--- src/rtl/fft_pkg.sv ---
// Shared constants, lane offsets and types for the 16-point FFT result unloader.
package fft_pkg;

  localparam int unsigned POINT_W      = 17;
  localparam int unsigned PTS_PER_WORD = 4;
  localparam int unsigned WORDS        = 4;
  localparam int unsigned FRAME_PTS    = PTS_PER_WORD * WORDS;
  localparam int unsigned LANE_W       = 2 * POINT_W;
  localparam int unsigned WORD_W       = LANE_W * PTS_PER_WORD;
  localparam int unsigned IDX_W        = $clog2(FRAME_PTS);
  localparam int unsigned WC_W         = $clog2(WORDS);

  // MSB position of Re / Im for lane j; lane 0 sits at the top of the word.
  localparam int unsigned RE_OFS [PTS_PER_WORD] = '{135, 101, 67, 33};
  localparam int unsigned IM_OFS [PTS_PER_WORD] = '{118, 84, 50, 16};

  typedef struct packed {
    logic [POINT_W-1:0] re;
    logic [POINT_W-1:0] im;
  } cpoint_t;

  typedef enum logic {
    FILL  = 1'b0,
    DRAIN = 1'b1
  } state_t;

endpackage

--- src/rtl/fft_frame_buffer.sv ---
// 16-entry complex-point register file: 4-lane word write, single-point read.
module fft_frame_buffer
  import fft_pkg::*;
(
  input  logic              clk,
  input  logic              rst,
  input  logic              we,
  input  logic [WC_W-1:0]   wr_word,
  input  logic [WORD_W-1:0] wr_data,
  input  logic [IDX_W-1:0]  rd_addr,
  output cpoint_t           rd_data
);

  cpoint_t mem_q [FRAME_PTS];

  // Lane j of word wc carries frequency bin wc + 4j.
  always_ff @(posedge clk or posedge rst) begin
    if (rst) begin
      for (int i = 0; i < FRAME_PTS; i++) begin
        mem_q[i] <= '0;
      end
    end else if (we) begin
      for (int j = 0; j < PTS_PER_WORD; j++) begin
        mem_q[IDX_W'(j * WORDS) + IDX_W'(wr_word)].re <= wr_data[RE_OFS[j] -: POINT_W];
        mem_q[IDX_W'(j * WORDS) + IDX_W'(wr_word)].im <= wr_data[IM_OFS[j] -: POINT_W];
      end
    end
  end

  assign rd_data = mem_q[rd_addr];

endmodule

--- src/rtl/fft_result_unloader.sv ---
// Buffers four stage-2 FFT result words, then streams X[0]..X[15] in natural order.
module fft_result_unloader
  import fft_pkg::*;
(
  input  logic               clk,
  input  logic               rst,
  input  logic               clear,
  input  logic               in_valid,
  output logic               in_ready,
  input  logic [WORD_W-1:0]  in_word,
  output logic               out_valid,
  input  logic               out_ready,
  output logic [POINT_W-1:0] out_re,
  output logic [POINT_W-1:0] out_im,
  output logic [IDX_W-1:0]   out_index,
  output logic               out_last,
  output logic               frame_done
);

  state_t           state_q;
  logic [WC_W-1:0]  wc_q;
  logic [IDX_W-1:0] n_q;
  logic             frame_done_q;
  logic             in_hs;
  logic             out_hs;
  cpoint_t          rd_point;

  assign in_hs  = (state_q == FILL) && in_valid;
  assign out_hs = (state_q == DRAIN) && out_ready;

  // clear takes priority over any handshake in the same cycle.
  always_ff @(posedge clk or posedge rst) begin
    if (rst) begin
      state_q      <= FILL;
      wc_q         <= '0;
      n_q          <= '0;
      frame_done_q <= 1'b0;
    end else begin
      frame_done_q <= 1'b0;
      if (clear) begin
        state_q <= FILL;
        wc_q    <= '0;
        n_q     <= '0;
      end else begin
        unique case (state_q)
          FILL: begin
            if (in_hs) begin
              wc_q <= wc_q + WC_W'(1);
              if (wc_q == WC_W'(WORDS - 1)) begin
                state_q <= DRAIN;
              end
            end
          end
          DRAIN: begin
            if (out_hs) begin
              n_q <= n_q + IDX_W'(1);
              if (n_q == IDX_W'(FRAME_PTS - 1)) begin
                state_q      <= FILL;
                frame_done_q <= 1'b1;
              end
            end
          end
          default: state_q <= FILL;
        endcase
      end
    end
  end

  fft_frame_buffer u_buf (
    .clk     (clk),
    .rst     (rst),
    .we      (in_hs && !clear),
    .wr_word (wc_q),
    .wr_data (in_word),
    .rd_addr (n_q),
    .rd_data (rd_point)
  );

  assign in_ready   = (state_q == FILL);
  assign out_valid  = (state_q == DRAIN);
  assign out_re     = rd_point.re;
  assign out_im     = rd_point.im;
  assign out_index  = n_q;
  assign out_last   = (state_q == DRAIN) && (n_q == IDX_W'(FRAME_PTS - 1));
  assign frame_done = frame_done_q;

endmodule

--- config.mk ---
export PLATFORM = ihp-sg13g2
export DESIGN_NAME = fft_result_unloader
export DESIGN_NICKNAME = d
export VERILOG_FILES = /design/src/rtl/fft_pkg.sv /design/src/rtl/fft_frame_buffer.sv /design/src/rtl/fft_result_unloader.sv
export SDC_FILE = /design/constraint.sdc
export NUM_CORES = 1
export LEC_CHECK = 0
export BUFFER_PORTS_ARGS = -buffer_cell sg13g2_buf_2
export CAP_MARGIN = 20
export CORE_MARGIN = 20
export CORE_UTILIZATION = 64
export DETAILED_ROUTE_END_ITERATION = 10
export GPL_TIMING_DRIVEN = 0
export PLACE_DENSITY_LB_ADDON = 0.3
export SLEW_MARGIN = 20
export SYNTH_ARGS = -nofsm -noshare
export SYNTH_HDL_FRONTEND = slang
export SYNTH_SLANG_ARGS = --single-unit
--- constraint.sdc ---
create_clock -name clk -period 21.3 [get_ports clk]
set_clock_uncertainty 0.1 [all_clocks]
set_input_delay 4.26 -clock clk [delete_from_list [all_inputs] [get_ports clk]]
set_output_delay 4.26 -clock clk [all_outputs]
set_load 0.01 [all_outputs]
==> impl_metrics.toml, run 1 <==
[status]
outcome = "complete, but fails checks"
violations = "fanout limit"

[worst_hold_path]
worstHoldPathType = "reg -> reg"

[floorplanning]
initial_core_util = 0.655
dieArea_um2 = 96200
die_w_um = 310
die_h_um = 310
rows = 70
io_pins = 183
core_area_um2 = 71400
tap_cells = 0

[global_route]
grt_pass1_wl_um = 159000
grt_pass1_vias = 17500
antenna_found_initial = 0
grt_usage = 0.150
grt_max_degree = 17
gr-total-overflow = 0

[cells_and_area]
utilization = 0.760
nNetsFinal = 2278
antennaDiodeCount = 0
areaGrowthSynthToFinish_pct = 16.2
fin_cells = 2146
drive_gt1_frac = 0.189

[yosys]
synth_area_leaders = "dfrbpq_1 58%, mux2_1 22%, mux4_1 9.0%"
ys_types = 28
syn_area_per_cell_um2 = 28.2
synth_nets = 1798
yosysTopAreaCellShare = 0.579
synth.most_common_cell = "mux2_1"
yosys_warnings = 1
syn_inst = 1657
synth_area_um2 = 46700
synth_ff_type = "dfrbpq_1"
ys_seq_elements = 552
synth_top_area_cell = "dfrbpq_1"
yosysSeqAreaShare = 0.579
yosys-top-cells-count = "559 x mux2_1, 552 x dfrbpq_1, 110 x mux4_1"

[placed_design]
place.gp.congestion = 0.519
dp.cells = 2049
dp_hpwl_um = 86100
port_buffers = 182

[setup_path]
critPathMaxFanout = 8
r2r.worst_path.cells = 10
endpoint = "out_re[1]"
critical_path.startpoint = "out_index[1]$_DFFE_PP0P_"
slowest_delay_ps = 490
required_ps = 16940
crit_arrival_ps = 3330
cpLargestDelayFamily = "buffers and inverters"
critPathSlowestCell = "buf_1"
r2r_start = "out_valid$_DFF_PP0_"
critical_path_class = "reg -> out"
crit_buf_inv = 8
cp-start-kind = "flip-flop"
path_depth = 11
rrSetupSlack_ps = 18960
r2r_end = "u_buf.mem_q[235]$_DFFE_PP0P_"
endpoint_kind = "primary output"
path_cells = "buf_2, buf_8, buf_1, buf_8, buf_1, buf_2, buf_1, mux4_1, a22oi_1, nand2_1, buf_2"

[drt]
vias = 17100
viasPerCell = 7.96
drt-wirelength-per-cell_um = 52.7
ant_nets = 0
wirelength_um = 113000
dr.first_iter.drc_count = 1455
route.detailed.drc = 0
first_pass_iters = 4

[clock_tree]
cts_buffer_depth = 3
cts_tree = "built"
cts_hold_buf = 0
clock_latency_ps = 410
root_buffer = "buf_8"
numCtsBuffers = 86
cts_resized = 0
path_clk_slew_ps = 20
htree_levels = 4
post-cts-setup-buffer-count = 0
cts_num_sinks = 552

[timing]
finalHoldViolCount = 0
timing.fmax_mhz = 130
fin_crit_sh = 0.361
slew_viol_final = 0
setup_tns_ps = 0
fanout_violations = 1
setup_viol = 0
worst_pin_slew_ps = 701
rsz0062_at_grt = "false"
slew_headroom = 0.720
final.min_clock_period_ps = 7690

[power_and_ir_drop]
ir_drop_uv = 1270
p_leak_uw = 1.59
finalPower_uw = 3290
p_per_area_nw_per_um2 = 60.7

[run]
max_cap_viol_count = 0
==> cells by family (layout without fill, tap and decap cells) <==
group / count (synthesis) / after routing / synth area share
mux: 669 / 669 / 0.307
compound gates: 141 / 141 / 0.0306
simple gates: 154 / 154 / 0.0288
buf+inv: 135 / 624 / 0.0532
flops: 552 / 552 / 0.579
xor+xnor: 6 / 6 / 0.00186
==> cell usage in the layout, fill, tap and decap left out, types with 11 or more instances in the layout <==
cell	count
buf_16	106
nor2_1	14
nand3_1	11
dfrbpq_1	552
o21ai_1	84
nand2b_1	55
a221oi_1	23
a22oi_1	13
mux4_1	110
buf_2	212
nand2_1	42
mux2_1	559
a21oi_1	21
and2_1	15
buf_4	22
buf_1	219
buf_8	57
==> how the worst min path moves through the flow <==
stage / start / depth (start not counted) / endpoint
floorplan: u_buf.mem_q[101]$_DFFE_PP0P_ / 1 / u_buf.mem_q[101]$_DFFE_PP0P_
global placement: u_buf.mem_q[93]$_DFFE_PP0P_ / 1 / u_buf.mem_q[93]$_DFFE_PP0P_
detailed placement: u_buf.mem_q[70]$_DFFE_PP0P_ / 1 / u_buf.mem_q[70]$_DFFE_PP0P_
CTS: u_buf.mem_q[70]$_DFFE_PP0P_ / 1 / u_buf.mem_q[70]$_DFFE_PP0P_
global route: u_buf.mem_q[30]$_DFFE_PP0P_ / 1 / u_buf.mem_q[30]$_DFFE_PP0P_
finish: u_buf.mem_q[233]$_DFFE_PP0P_ / 1 / u_buf.mem_q[233]$_DFFE_PP0P_
==> sequential cells by signal, summed over array words and instances, names as in the netlist <==
| name | cells |
|---|---|
| wc_q | 2 |
| frame_done | 1 |
| out_valid | 1 |
| u_buf.mem_q | 544 |
| out_index | 4 |
==> power by group <==
group / internal (uW) / switching [uW]
sequential: 1810 / 113
clock: 657 / 320
combinational: 247 / 142
total: 2720 / 576
==> metal layers <==
layer	routed length, um	up-vias	global-route usage
Metal4	7440	16	0.0134
Metal2	55000	8602	0.363
Metal3	50300	766	0.235
Metal1	-	7688	-
Metal5	250	-	0.000916
==> worst register-to-register path, stage by stage, from the launching register on <==
cell and delay (ps):
dfrbpq_1 190, buf_8 90, inv_4 30, nand2_2 150, nor4_2 150, buf_2 150
buf_8 100, buf_1 430, buf_8 210, buf_1 370, mux2_1 250
==> final cells by class <==
class	instances	area, um^2
sequential	552	27000
fill	2433	17100
multi-input combinational	970	17200
inverter	8	52.6
buffer	127	2430
clock buffer	97	4380
timing repair buffer	392	3180
==> through the flow <==
stage / hold WS, ps / area (um^2) / worst slack, ps
after floorplan: 197 / 46700 / 7470
after global placement: 206 / 48400 / 4340
after detailed placement: 207 / 49900 / 14070
after CTS: 214 / 54300 / 13570
after global routing: 219 / 54300 / 13430
final: 215 / 54300 / 13610
No activity file was read; power rests on OpenSTA's default activity.
==> run 2: changes to the inputs <==
Settings changed: ABC_AREA set to 1, CORE_UTILIZATION 64 to 61.
Clock period 21.3 ns to 7.7 ns, I/O delays scaled along.
==> impl_metrics.toml, run 2 <==
[status]
outcome = "complete, but fails checks"
violations = "fanout limit"

[setup_path]
required_ps = 6060
critPathMaxFanout = 8
endpoint_kind = "primary output"
critPathSlowestCell = "buf_1"
crit_arrival_ps = 3510
cp-start-kind = "flip-flop"
path_cells = "buf_8, buf_1, nand2_2, buf_8, inv_2, buf_8, buf_1, buf_16, buf_1, buf_8, buf_1, nand2_1, nand3_1, nand3_1, nand2_1, buf_2"
slowest_delay_ps = 430
critical_path_class = "reg -> out"

[cells_and_area]
largest_reg_flops = 544
drive_gt1_frac = 0.245
final_cell_mix = "562 x o21ai_1, 552 x dfrbpq_1, 429 x nand2_1"
antennaDiodeCount = 0
top_register = "u_buf.mem_q"
areaGrowthSynthToFinish_pct = 15.4
multiInputGateArea_um2 = 18600
utilization = 0.719
layout_commonest_cell = "o21ai_1"
nNetsFinal = 3825
fin_cells = 3693
fillers = 3740
regArea_um2 = 27000
post-route-cell-area_um2 = 62000

[placed_design]
dp_hpwl_um = 136000
port_buffers = 181
place.gp.congestion = 0.566
dp.cells = 3595
placed_area_um2 = 57600

[timing]
slew_headroom = 0.623
slew_viol_final = 0
final.min_clock_period_ps = 5150
fin_crit_sh = 0.669
worst_pin_slew_ps = 946
timing.fmax_mhz = 194
rsz0062_at_grt = "false"
setup_viol = 0
finalHoldViolCount = 0
fanout_violations = 1

[drt]
wl_metal3_um = 75200
drt-metal2-wl_um = 70200
first_pass_iters = 5
dr.first_iter.drc_count = 3236
top_layer = "Metal5"
route.detailed.drc = 0
ant_nets = 0
viasPerCell = 7.37
wl_metal4_um = 28200
vias = 27200
wirelength_um = 177000
drt-wirelength-per-cell_um = 48.0

[yosys]
synth-xor-area-share = 0
yosys_warnings = 1
synth_area_um2 = 53700
synth_area_leaders = "dfrbpq_1 50%, buf_16 9.6%, o21ai_1 9.5%"
synth-simple-area-share = 0.223
syn_area_per_cell_um2 = 17.3
synth_comb_area_leader = "simple AND/OR/NAND/NOR gates"
yosysTopAreaCellShare = 0.503
yosysSeqAreaShare = 0.503
yosys-top-cells-count = "562 x o21ai_1, 552 x dfrbpq_1, 429 x nand2_1"
synth.most_common_cell = "o21ai_1"
syn_inst = 3106
synth_compound_area_frac = 0.123
ys_seq_elements = 552
synth_nets = 3247
ys_types = 25
synth_mux_area_frac = 0.000338
synth_ff_type = "dfrbpq_1"
synth_top_area_cell = "dfrbpq_1"

[clock_tree]
cts_hold_buf = 0
cts_buffer_depth = 3
clock_latency_ps = 330
post-cts-setup-buffer-count = 0
cts_resized = 0
cts_num_sinks = 552
numCtsBuffers = 86
path_clk_slew_ps = 30
root_buffer = "buf_16"
cts_tree = "built"
htree_levels = 4

[floorplanning]
die_h_um = 337
die_w_um = 337
rows = 77
initial_core_util = 0.622
tap_cells = 0
dieArea_um2 = 113000
core_area_um2 = 86300
io_pins = 183

[power_and_ir_drop]
p_per_area_nw_per_um2 = 144
ir_drop_uv = 3220
p_leak_uw = 2.06

[global_route]
grt_usage = 0.199
antenna_found_initial = 0
grt_max_degree = 17
gr-total-overflow = 0
grt_pass1_wl_um = 240000
grt_pass1_vias = 25500

[run]
max_cap_viol_count = 0

[worst_hold_path]
worstHoldPathType = "reg -> reg"
[run 2: routing by layer]
| layer | GRT usage | vias up |
|---|---|---|
| Metal5 | 0.00811 | - |
| Metal4 | 0.0673 | 236 |
| Metal3 | 0.309 | 2510 |
| Metal2 | 0.430 | 12800 |
| Metal1 | - | 11700 |
[run 2: area by class of cell]
type	count	area share
Sequential cell	552	0.436
Multi-Input combinational cell	2063	0.300
Buffer	228	0.107
Clock buffer	97	0.0709
Timing Repair Buffer	490	0.0629
Inverter	263	0.0235
[run 2: final timing paths]
check	slack, ps	startpoint	cells past startpoint	to
worst max-delay path	2550	out_index[0]$_DFFE_PP0P_	16	out_re[3]
min in group asynchronous	1840	rst	4	u_buf.mem_q[84]$_DFFE_PP0P_
worst min register to register	190	u_buf.mem_q[104]$_DFFE_PP0P_	2	u_buf.mem_q[104]$_DFFE_PP0P_
worst max register to register	5250	out_valid$_DFF_PP0_	11	u_buf.mem_q[21]$_DFFE_PP0P_
worst min-delay path	190	u_buf.mem_q[104]$_DFFE_PP0P_	2	u_buf.mem_q[104]$_DFFE_PP0P_
max in group asynchronous	4690	rst	7	u_buf.mem_q[334]$_DFFE_PP0P_
[run 2: kinds of logic (layout without fill, tap and decap cells)]
logic type             Yosys count  count (layout)
AOI/OAI and AO/OA              726             726
buffers and inverters          491            1078
muxes                            1               1
DFF                            552             552
and+or+nand+nor               1336            1336
[run 2: stage by stage]
step	TNS (ps)	hold slack [ps]	power (uW)	setup slack [ps]
detailed placement	0	178	6160	2960
finish	0	187	8960	2550
floorplan	0	164	5860	1190
global route	0	196	9130	2340
CTS	0	186	8880	2560
global placement	-248330	174	6140	-718
[run 2: worst max-delay path, delay by kind of cell, from the launching register on]
kind                   cells  cell delay (ps)
DFF                        1              200
and+or+nand+nor            5              840
buffers and inverters     11             2110
[run 2: where the power goes]
part           internal (uW)  switching [uW]
combinational            503             565
sequential              4830             306
clock                   1830             925
total                   7160            1800
